$ cat src/rtl/vga_fb_scanout.sv
// 1-bpp framebuffer scanout: VGA timing from a pixel clock-enable, Hack-format
// screen words fetched from a 1-cycle-latency RAM, bits replicated by SCALE.
module vga_fb_scanout #(
    parameter int H_ACTIVE  = 640,
    parameter int H_FP      = 16,
    parameter int H_SYNC    = 96,
    parameter int H_BP      = 48,
    parameter int V_ACTIVE  = 480,
    parameter int V_FP      = 10,
    parameter int V_SYNC    = 2,
    parameter int V_BP      = 33,
    parameter int SYNC_POL  = 0,
    parameter int CLK_DIV   = 4,
    parameter int SCALE     = 2,
    parameter int ADDR_W    = 16,
    parameter int BASE_ADDR = 0
) (
    input  logic              clk,
    input  logic              reset,
    input  logic [15:0]       screen_in,
    input  logic [11:0]       fg_color,
    input  logic [11:0]       bg_color,
    output logic [ADDR_W-1:0] screen_addr,
    output logic              vga_hs,
    output logic              vga_vs,
    output logic [3:0]        vga_r,
    output logic [3:0]        vga_g,
    output logic [3:0]        vga_b,
    output logic              frame_start
);
    localparam int H_TOTAL = H_ACTIVE + H_FP + H_SYNC + H_BP;
    localparam int V_TOTAL = V_ACTIVE + V_FP + V_SYNC + V_BP;
    localparam int WPR     = H_ACTIVE / SCALE / 16;
    localparam int HC_W    = $clog2(H_TOTAL);
    localparam int VC_W    = $clog2(V_TOTAL);
    localparam int DIV_W   = $clog2(CLK_DIV);
    localparam int SH      = $clog2(SCALE);

    localparam logic [DIV_W-1:0] DIV_LAST = DIV_W'(CLK_DIV - 1);
    localparam logic [HC_W-1:0]  H_LAST   = HC_W'(H_TOTAL - 1);
    localparam logic [VC_W-1:0]  V_LAST   = VC_W'(V_TOTAL - 1);
    localparam logic [HC_W-1:0]  H_ACT    = HC_W'(H_ACTIVE);
    localparam logic [VC_W-1:0]  V_ACT    = VC_W'(V_ACTIVE);
    localparam logic [HC_W-1:0]  HS_BEG   = HC_W'(H_ACTIVE + H_FP);
    localparam logic [HC_W-1:0]  HS_END   = HC_W'(H_ACTIVE + H_FP + H_SYNC - 1);
    localparam logic [VC_W-1:0]  VS_BEG   = VC_W'(V_ACTIVE + V_FP);
    localparam logic [VC_W-1:0]  VS_END   = VC_W'(V_ACTIVE + V_FP + V_SYNC - 1);
    localparam logic             SYNC_ON  = 1'(SYNC_POL);

    logic [DIV_W-1:0]  div;
    logic              pix_ce;
    logic [HC_W-1:0]   hc;
    logic [VC_W-1:0]   vc;
    logic              h_wrap;
    logic              frame_wrap;
    logic              act0;
    logic              hs_on0;
    logic              vs_on0;
    logic [HC_W-1:0]   hc_px;
    logic [VC_W-1:0]   vc_px;
    logic [ADDR_W-1:0] addr0;
    logic              act1;
    logic              hs1;
    logic              vs1;
    logic [3:0]        bit1;
    logic [11:0]       fg_lat;
    logic [11:0]       bg_lat;
    logic [11:0]       rgb;

    assign pix_ce     = (div == DIV_LAST);
    assign h_wrap     = (hc == H_LAST);
    assign frame_wrap = h_wrap && (vc == V_LAST);
    assign act0       = (hc < H_ACT) && (vc < V_ACT);
    assign hs_on0     = (hc >= HS_BEG) && (hc <= HS_END);
    assign vs_on0     = (vc >= VS_BEG) && (vc <= VS_END);
    assign hc_px      = hc >> SH;
    assign vc_px      = vc >> SH;
    assign addr0      = ADDR_W'(BASE_ADDR) + ADDR_W'(vc_px) * ADDR_W'(WPR) + ADDR_W'(hc_px >> 4);

    // Gated by reset so the pulse can never appear while outputs are being cleared.
    assign frame_start = pix_ce && frame_wrap && !reset;

    always_ff @(posedge clk) begin
        if (reset || pix_ce) div <= '0;
        else                 div <= div + 1'b1;
    end

    always_ff @(posedge clk) begin
        if (reset) begin
            hc <= '0;
            vc <= '0;
        end else if (pix_ce) begin
            if (h_wrap) begin
                hc <= '0;
                vc <= (vc == V_LAST) ? '0 : vc + 1'b1;
            end else begin
                hc <= hc + 1'b1;
            end
        end
    end

    // Stage 1: decode position and issue the word read; the address is held
    // through blanking so memory sees no reads outside the active area.
    always_ff @(posedge clk) begin
        if (reset) begin
            act1        <= 1'b0;
            hs1         <= ~SYNC_ON;
            vs1         <= ~SYNC_ON;
            bit1        <= 4'd0;
            screen_addr <= ADDR_W'(BASE_ADDR);
        end else if (pix_ce) begin
            act1 <= act0;
            hs1  <= hs_on0 ? SYNC_ON : ~SYNC_ON;
            vs1  <= vs_on0 ? SYNC_ON : ~SYNC_ON;
            bit1 <= 4'(hc_px);
            if (act0) screen_addr <= addr0;
        end
    end

    // Stage 2: read data has settled (CLK_DIV >= 3), syncs delayed to match.
    always_ff @(posedge clk) begin
        if (reset) begin
            vga_hs <= ~SYNC_ON;
            vga_vs <= ~SYNC_ON;
            rgb    <= 12'h000;
        end else if (pix_ce) begin
            vga_hs <= hs1;
            vga_vs <= vs1;
            rgb    <= act1 ? (screen_in[bit1] ? fg_lat : bg_lat) : 12'h000;
        end
    end

    // Colours change only at frame boundaries to avoid tearing mid-frame.
    always_ff @(posedge clk) begin
        if (reset || (pix_ce && frame_wrap)) begin
            fg_lat <= fg_color;
            bg_lat <= bg_color;
        end
    end

    assign vga_r = rgb[11:8];
    assign vga_g = rgb[7:4];
    assign vga_b = rgb[3:0];
endmodule
$ cat config.mk
export PLATFORM = asap7
export DESIGN_NAME = vga_fb_scanout
export DESIGN_NICKNAME = d
export VERILOG_FILES = /design/src/rtl/vga_fb_scanout.sv
export SDC_FILE = /design/constraint.sdc
export NUM_CORES = 1
export LEC_CHECK = 0
export BUFFER_PORTS_ARGS = -buffer_cell BUFx2_ASAP7_75t_R
export CELL_PAD_IN_SITES_DETAIL_PLACEMENT = 0
export CELL_PAD_IN_SITES_GLOBAL_PLACEMENT = 1
export CORE_UTILIZATION = 40
export CORNER = TC
export CTS_CLUSTER_DIAMETER = 50
export DETAILED_ROUTE_END_ITERATION = 8
export PLACE_DENSITY = 0.8
export SLEW_MARGIN = 20
export SYNTH_ARGS = -nofsm -noshare
export SYNTH_HDL_FRONTEND = slang
export SYNTH_SLANG_ARGS = --single-unit
export TNS_END_PERCENT = 10
$ cat constraint.sdc
# times in ps, capacitances in fF
create_clock -name clk -period 400 [get_ports clk]
set_input_delay 80 -clock clk [delete_from_list [all_inputs] [get_ports clk]]
set_output_delay 80 -clock clk [all_outputs]
set_load 1 [all_outputs]
# Word-level counts from Yosys, hierarchy flattened
# Cells that the tools add are included.
[totals] ff_bits=83 input_bits=42 output_inout_bits=31 wordCells=47
[op_classes] addsub=4 mul=1 magnitude_cmp=7 n_eq_ne=3 mux=8 n_reduce_logical=11
[op_table] cell="12-bit two-way mux" count=2
[op_table] cell="10-bit by 1-bit adder with 10-bit output (second input constant)" count=2
[op_table] cell="10-bit equality test (second input constant)" count=2
[op_table] cell="10-bit two-way mux" count=2
[op_table] cell="14-bit by 5-bit adder with 15-bit output" count=1
[op_table] cell="9-bit by 3-bit multiplier with 12-bit output (second input constant)" count=1
[op_table] cell="10-bit greater-or-equal comparator (second input constant)" count=1
[op_table] cell="10-bit by 9-bit greater-or-equal comparator with 1-bit output (second input constant)" count=1
[op_table] cell="10-bit less-or-equal comparator (second input constant)" count=1
[op_table] cell="10-bit by 9-bit less-or-equal comparator with 1-bit output (second input constant)" count=1
[op_table] cell="10-bit less-than comparator (second input constant)" count=1
[op_table] cell="10-bit by 9-bit less-than comparator with 1-bit output (second input constant)" count=1
[op_table] cell="1-bit logical AND" count=6
[op_table] cell="4-bit by 5-bit less-than comparator with 1-bit output (second input constant)" count=1
[op_table] cell="1-bit binary-select mux with 4-bit select" count=1
[op_table] cell="2-bit AND reduction" count=2
[op_table] cell="1-bit two-way mux" count=3
[op_table] cell="2-bit by 1-bit adder with 2-bit output (second input constant)" count=1
[op_table] cell="2-bit equality test (second input constant)" count=1
[op_table] cell="1-bit logical OR" count=2
[op_table] cell="1-bit logical NOT" count=1

# Depth between registers and ports, before layout
# Gate-level depths: netlist (run 1).
[depth] ltp_word=4 ltp_mapped=11 mapped_depth_nobuf=10

# Worst setup path before layout (run 1)
# Ideal clock, no wire load.
[synth_timing] kind="register -> register" from="reg vc[5]" to="reg screen_addr[11]" t_arrival_ps=394.5 t_required_ps=379.6 path_slack_ps=-14.9 path_stages_with_launch=12 n_path_buf=2 path_cell_list="DFFHQNx1 > BUFx3 > BUFx2 > XOR2x2 > FAx1 > OR3x1 > AND3x1 > OR5x1 > AO21x1 > NOR2x1 > AND3x1 > AO221x1"
[synth_between] elab_chain_cells=3 elab_cells_between_ends=5 classes_between="add/sub (1); mul (1); order compare (1); reduce/logical (2)"
[synth_lines] item="start: declaration" line_no="53" source="logic [VC_W-1:0] vc;"
[synth_lines] item="start signal: assignment" line_no="95" source="vc <= (vc == V_LAST) ? '0 : vc + 1'b1;"
[synth_lines] item="branches (longest 3 deep; another with 14-bit by 5-bit adder with 15-bit output)"
[synth_lines] item="end signal: assignment" line_no="110" source="screen_addr <= ADDR_W'(BASE_ADDR);"
[synth_lines] item="end signal: assignment" line_no="116" source="if (act0) screen_addr <= addr0;"
[synth_lines] item="end: declaration" line_no="23" source="output logic [ADDR_W-1:0] screen_addr,"
# Several ways; the timed one is not identified.
# A chain may end at the register's enable or synchronous reset.

# Worst setup path after layout (run 1)
[layout_timing] from="reg vc[4]" to="reg screen_addr[11]"
# The elaborated chain is that of the path after synthesis.

==> results by group, run 1 <==
Global routing
  – Largest net degree at the start of global routing: 30
  – Tot GR Track Use: 0.06892
  – Vias in the first global route: 4196
  – First-pass GRT wire length: ~1900 µm
  – Congestion Overflow GR: 0

Logic synthesis
  – Most used DFF post-synth: DFFHQNx1
  – Synth Register Bits: between 80 and 90
  – Syn. warnings: 1
  – Ys async rst share: 0
  – Compound-gate portion of the synthesized area: 0.1820
  – Mapped Cells: 511
  – XOR/XNOR share of the synthesized area: 0.07779
  – Main combinational cell family by area after synthesis: simple AND/OR/NAND/NOR gates
  – Fraction of the mapped netlist area in simple logic gates: 0.2723
  – Top cell type's share of synthesized area: 0.3664
  – Synthesized area: about 64 µm²
  – Synth top area cells: DFFHQNx1 (37%), NAND2x1 (7.3%), NOR2x1 (6.0%), AO21x1 (4.7%), XNOR2x2 (4.5%)
  – Adder-cell share of the synthesized area: 0.01153
  – Synth unique cells: 40
  – Yosys top cell by area: DFFHQNx1
  – Mean Syn Cell Area: 0.1262 µm²
  – Register area share after synthesis: 0.3664

Pwr
  – Register share of total power: 0.555
  – Switching share of power: 0.2829
  – Total power draw: approximately 0.47 mW
  – VDD IR max: roughly 1.7 mV
  – Leak: roughly 69 nW
  – Cell Pwr Density: around 6400 nW/µm²
  – Clock power frac: 0.316
  – Combinational power share: 0.129
  – P_sw: ~0.13 mW
  – Internal: about 0.33 mW

Setup path
  – Slowest CP cell: DFFHQNx1
  – Worst path required time: ~460 ps
  – Reg2Reg Depth: 10
  – Critical R2R Capture: screen_addr[11]
  – CP Launch Point: vc[4]
  – CP cell instances: XOR2x2 > AND2x2 > FAx1 > OR3x1 > AND3x1 > OR5x1 > AO21x2 > OR2x2 > OA31x2 > AO221x1
  – CP max stage delay: 61 ps
  – Setup crit start kind: register
  – WP depth: 10
  – R2R Setup Slk: roughly 8.8 ps
  – Family with the most delay on the worst path: simple AND/OR/NAND/NOR gates
  – Crit path DAT: about 450 ps
  – WS Path Type: register to register
  – Worst-path fanout max: 4
  – Crit path buf inv count: 0
  – Worst r2r src: vc[4]
  – CP Capture Point: screen_addr[11]
  – CP endpoint kind: register

Die
  – Chip height: ~15 µm
  – I/O pin count: 73
  – Die ar.: roughly 220 µm²
  – Die W: roughly 15 µm
  – Core Box Area: about 160 µm²
  – Row cnt: 46
  – Starting Density: 0.4108

Layout
  – Share of layout cells above drive strength 1: 0.3585
  – Synth-to-Final Area Change: 13.79%
  – Final core occ: 0.4675
  – Nets: a little over 600
  – Filler instances: roughly 800
  – Ant. Diodes: 0

Detailed routing
  – Via Count: between 4000 and 5000
  – Antenna viol nets, final: 0
  – Drt drc: 0
  – Vias/cell: between 6 and 7
  – WL M2: between 400 and 500 µm
  – DR iter-0 viols: between 100 and 150
  – Detailed-route wire length: approximately 1200 µm
  – Drt first pass iters: 4
  – M3 wire len: 573 µm
  – Routed length per placed instance: ~1.8 µm
  – WL M4: ~100 µm

Place
  – Detailed Place HPWL: roughly 900 µm
  – GPL Wtd Cong: roughly 0.58
  – Post-Place Worst Slack: -0.1998 ps
  – Port Buf Inserts: 70

STA
  – Final worst slack: just under 9 ps
  – Worst-Margin Slew: 133.5 ps
  – Hold slack: roughly 31 ps
  – Clock Skew: approximately 4.6 ps
  – Final period util: 0.9780
  – Final slew viol count: 0
  – Count of final setup violators: 0
  – Final Hold Fails: 0
  – Rel. slew slack: 0.5827
  – Max Freq: around 2600 MHz
  – Fin crit period: approximately 390 ps

Status
  – Status: completed

Clocking
  – Root Driver: BUFx4
  – CTS sink cnt: 81
  – Clock tree buffer depth: 2
  – TritonCTS clock tree: built
  – Clock Latency Late Sink: 65 ps
  – H-tree depth: 3
  – CTS Hold Bufs: 0
  – Worst-path clk slew: 29 ps
  – CTS Buf Count: 9

Hold path
  – Worst min-delay path category: input port to register

Flow run
  – Max cap viols: 0
[stage by stage]
step                setup TNS (ps)  instance area (µm²)  cells
finish                           0                73.37    675
global route                -1.458                73.37    675
floorplan                   -3.997                64.65    512
detailed placement         -0.1998                70.65    652
global placement                 0                70.65    652
CTS                              0                72.70    668
[state kept, by name, indices dropped and copies added, names as in the netlist]
signal,count
screen_addr,14
act1,1
div,2
vc,10
vs1,1
bit1,4
rgb,12
bg_lat,12
vga_hs,1
vga_vs,1
hc,10
hs1,1
fg_lat,12
[cell usage in the layout (no fill, tap or decap), types with 10 or more instances in the layout]
cell type   n
DFFHQNx1   80
BUFx2      70
INVx1      58
NAND2x1    54
NOR2x1     44
AO21x1     34
AND3x1     23
OR3x1      23
OA211x2    22
BUFx3      21
XNOR2x2    18
OR2x2      14
AND2x2     13
AO32x1     12
XOR2x2     10
[worst min path at each step]
stage | start | end | cells past startpoint
after global placement | screen_addr[13] | screen_addr[13] | 2
after detailed placement | screen_addr[13] | screen_addr[13] | 2
after floorplan | screen_addr[13] | screen_addr[13] | 2
after global routing | fg_color[6] | fg_lat[6] | 2
final | bg_color[6] | bg_lat[6] | 2
after CTS | bg_color[6] | bg_lat[6] | 2
[synth_stat cells (10+ instances only)]
master    instances
AO32x1           12
OR2x2            14
XNOR2x2          18
BUFx2            23
XOR2x2           10
OA211x2          22
AND2x2           13
AND3x1           23
AO21x1           35
OR3x1            23
NOR2x1           44
DFFHQNx1         81
NAND2x1          54
INVx1            58
BUFx3            13
[routing by layer]
metal,vias up,global-route usage,part of all wire
M1,1809,-,-
M2,2381,0.1540,0.39
M3,207,0.1349,0.48
M4,53,0.02047,0.082
M5,0,0.02715,0.046
M6,0,0,0
M7,-,0,0
[power groups by stage]
stage	clock [mW]	sequential (mW)	combinational (mW)
2_1_floorplan	0	0.267	0.0479
3_5_place_dp	0	0.269	0.0589
3_3_place_gp	0	0.269	0.0586
4_1_cts	0.149	0.259	0.0592
6_report	0.147	0.259	0.0600
5_1_grt	0.156	0.259	0.0634
[what timing repair did]
item                                    in CTS  in global routing
setup buffers                                0                  7
resized for setup                            0                  3
pin swaps                                    1                  6
endpoints found under the setup margin       2                  4
[cell type report]
cell class / instances / area [µm²] / share of cell area
inverters: 60 / 2.654 / 0.03617
well taps: 92 / 2.683 / 0.03657
clock buffers: 10 / 1.035 / 0.01411
multi-input cells: 331 / 35.06 / 0.4779
flip-flops and latches: 81 / 23.63 / 0.3221
tie cells: 2 / 0.08748 / 0.001192
clock inverters: 6 / 1.006 / 0.01371
repair buffers: 93 / 7.203 / 0.09817
[logic make-up (layout without fill, tap and decap cells)]
family,count (synthesis),in the layout
XOR/XNOR,31,31
other,1,2
buffers and inverters,98,169
AND/OR/NAND/NOR,191,191
AO/OA/AOI/OAI,105,105
flip-flops,81,81
adder cells (fa/ha/maj),4,4
[worst register-to-register path: stages, from the launching register on]
cell      delay [ps]
DFFHQNx1          61
XOR2x2            39
AND2x2            23
FAx1              36
OR3x1             44
AND3x1            21
OR5x1             49
AO21x2            33
OR2x2             28
OA31x2            24
AO221x1           30
(Power assumes the default switching activity.)
==> inputs of run 2 (changes only) <==
Settings changed: ABC_AREA set to 1.
==> run 2 against run 1 <==
Area after synthesis down 2.3%. First-iteration DRC count down 54%. Clock-buffer cell count up 1. Worst hold slack better by 0.70 ps. Flip-flop and latch count unchanged. Sequential share of layout area up 0.61 points.
==> results by group, run 2 <==
Logic synthesis
  – Synth top area cells: DFFHQNx1 (37%), NOR2x1 (7.2%), AO21x1 (6.4%), OA21x2 (6.3%), INVx1 (4.7%)
  – Adder-cell share of the synthesized area: 0.01180 (+0.0002668)
  – Synth Register Bits: 81 (unchanged)
  – Ys async rst share: 0 (unchanged)
  – Mean Syn Cell Area: 0.1297 µm² (+2.8%)
  – Fraction of the mapped netlist area in simple logic gates: 0.1971 (-0.07514)
  – Main combinational cell family by area after synthesis: compound AO/OA/AOI/OAI gates
  – Synth top cells by count: DFFHQNx1 (81), INVx1 (68), NOR2x1 (52), AO21x1 (46), OA21x2 (39)
  – Synthesized area: 63.02 µm² (-2.3%)
  – Mapped Cells: 486 (-4.9%)
  – Top-count cell post-synth: DFFHQNx1
  – Synth unique cells: 40 (unchanged)
  – XOR/XNOR share of the synthesized area: 0.07566 (-0.002133)
  – Top cell type's share of synthesized area: 0.3748 (+0.008476)
  – Most used DFF post-synth: DFFHQNx1
  – Syn. warnings: 1 (unchanged)
  – Register area share after synthesis: 0.3748 (+0.008476)
  – Compound-gate portion of the synthesized area: 0.2425 (+0.06044)
  – Yosys top cell by area: DFFHQNx1

Clocking
  – CTS sink cnt: 81 (unchanged)
  – H-tree depth: 3 (unchanged)
  – Clock Latency Late Sink: 65 ps (about the same)
  – Root Driver: BUFx4
  – Worst-path clk slew: 28 ps (about the same)
  – CTS Hold Bufs: 0 (unchanged)
  – Clock tree buffer depth: 2 (unchanged)
  – CTS Buf Count: 9 (unchanged)
  – TritonCTS clock tree: built

STA
  – Clock Skew: 4.247 ps (-0.3821 ps)
  – Fin crit period: 388.1 ps (-3.095 ps)
  – Unrepaired setup endpoints after global routing: yes
  – Final worst slack: 11.88 ps (+3.095 ps)
  – Worst-Margin Slew: 103.8 ps (-29.77 ps)
  – Final Hold Fails: 0 (unchanged)
  – Count of final setup violators: 0 (unchanged)
  – Hold slack: 31.63 ps (+0.7035 ps)
  – Final slew viol count: 0 (unchanged)
  – Max Freq: 2577 MHz (+0.80%)
  – Final period util: 0.9703 (-0.007738)
  – Rel. slew slack: 0.6757 (+0.09303)

Setup path
  – Worst-path fanout max: 4 (unchanged)
  – Slowest CP cell: DFFHQNx1
  – CP max stage delay: 69 ps (+8 ps)
  – CP endpoint kind: primary output
  – Setup crit start kind: register
  – CP cell instances: NOR2x2 > AND2x4 > NAND2x2 > NOR2x2 > INVx2 > OR3x2 > INVx2 > AND3x1 > BUFx3
  – R2R Setup Slk: 48 ps (+39 ps)
  – Crit path DAT: 308 ps (-145 ps)
  – Worst path required time: 320 ps (-142 ps)
  – WS Path Type: register to primary output

Layout
  – Most frequent cells in the layout: DFFHQNx1 (81), BUFx2 (69), INVx1 (67)
  – Commonest non-fill, non-tap cell in the layout: DFFHQNx1
  – Share of layout cells above drive strength 1: 0.3823 (+0.02381)
  – Nets: 605 (-2.9%)
  – Finished Layout Cells: 657 (-2.7%)
  – Synth-to-Final Area Change: 14.21%
  – Fin area: 71.97 µm² (-1.9%)
  – Ant. Diodes: 0 (unchanged)
  – Most flops, register: screen_addr
  – Max FFs per register: 14 (unchanged)

Place
  – Post-Place Worst Slack: 9.439 ps (+9.639 ps)
  – Port Buf Inserts: 70 (unchanged)
  – Detailed Place HPWL: 849.8 µm (-5.8%)
  – GPL Wtd Cong: 0.5758 (-0.33%)
  – Post-Place Cell Area: 69.39 µm² (-1.8%)
  – Placed cell count: 637 (-2.3%)

Pwr
  – VDD IR max: 2.014 mV (+15%)
  – Leak: 68.33 nW (-1.3%)
  – Total power draw: 0.4792 mW (+2.8%)
  – Cell Pwr Density: 6658 nW/µm² (+4.8%)

Detailed routing
  – Drt drc: 0 (unchanged)
  – M3 wire len: 533 µm (-7.0%)
  – WL M2: 457 µm (-2.1%)
  – Via Count: 4115 (-7.5%)
  – Vias/cell: 6.263 (-5.0%)
  – Antenna viol nets, final: 0 (unchanged)
  – WL M4: 63 µm (-36%)
  – Drt first pass iters: 4 (unchanged)
  – DR iter-0 viols: 62 (-54%)
  – Detailed-route wire length: 1114 µm (-6.8%)
  – Routed length per placed instance: 1.696 µm (-4.2%)

Die
  – Chip height: 14.55 µm (-0.98%)
  – I/O pin count: 73 (unchanged)
  – Core Box Area: 154.9 µm² (-1.3%)
  – Starting Density: 0.4067 (-0.004076)
  – Die ar.: 211.7 µm² (-2.0%)
  – Die W: 14.55 µm (-0.98%)
  – Row cnt: 46 (unchanged)

Global routing
  – First-pass GRT wire length: 1831 µm (-4.0%)
  – Vias in the first global route: 4101 (-2.3%)
  – Tot GR Track Use: 0.06590 (-0.003023)
  – Congestion Overflow GR: 0 (unchanged)
  – Largest net degree at the start of global routing: 27 (-10%)

Status
  – Status: completed

Flow run
  – Max cap viols: 0 (unchanged)

Hold path
  – Worst min-delay path category: input port to register
run 2: stage by stage:
| step | util | setup TNS [ps] |
|---|---|---|
| 4_1_cts | 0.4626 | 0 |
| 5_1_grt | 0.4645 | -0.8167 |
| 3_3_place_gp | 0.4479 | 0 |
| 6_report | 0.4645 | 0 |
| 2_1_floorplan | - | 0 |
| 3_5_place_dp | 0.4479 | 0 |
run 2: cells by family (layout without fill, tap and decap cells):
kind of cell,after synthesis,in the layout
adders and majority gates,4,4
AOI/OAI and AO/OA,143,143
xor gates and xnor gates,29,29
other,1,2
and+or+nand+nor,128,128
DFF,81,81
buffers and inverters,100,178
run 2: what timing repair did:
item                       CTS  global route
setup buffers                1             3
setup endpoints to repair    1             2
resized for setup            0             2
pin swaps                    1             4
run 2: layout make-up:
class                      count  area, µm²
tap                           92      2.683
tie                            2    0.08748
sequential                    81      23.62
clock inverter                 5     0.7290
inverter                      74      3.339
fill                         811      82.96
clock buffer                  11      1.473
timing repair buffer          88      6.809
multi-input combinational    304      33.23
run 2: worst paths after layout:
path,from,endpoint,cells past startpoint
worst max-delay path,hc[0],frame_start,9
worst min register to register,rgb[10],rgb[10],1
worst min-delay path,fg_color[4],fg_lat[4],2
worst max register to register,vc[3],screen_addr[11],11
run 2: per-layer routing:
metal  vias to the layer above  global-route usage  share of wire
M7                           -                   0              0
M6                           0                   0              0
M5                           0             0.02839          0.053
M4                          63             0.01653          0.057
M3                         157              0.1297           0.48
M2                        2197              0.1466           0.41
M1                        1698                   -              -
run 2: critical path: cells and delay by family, from the launching register on:
kind	cells	cell delay, ps
AND/OR/NAND/NOR	6	131
flip-flops	1	69
buffers and inverters	3	41
run 2: power breakdown:
group | switching [mW] | total (mW) | leakage [nW] | internal, mW
Combinational | 0.0246 | 0.0505 | 47.7 | 0.0258
Clock | 0.0938 | 0.172 | 2.58 | 0.0780
Sequential | 0.00700 | 0.257 | 18.0 | 0.250
Total | 0.125 | 0.479 | 68.3 | 0.354
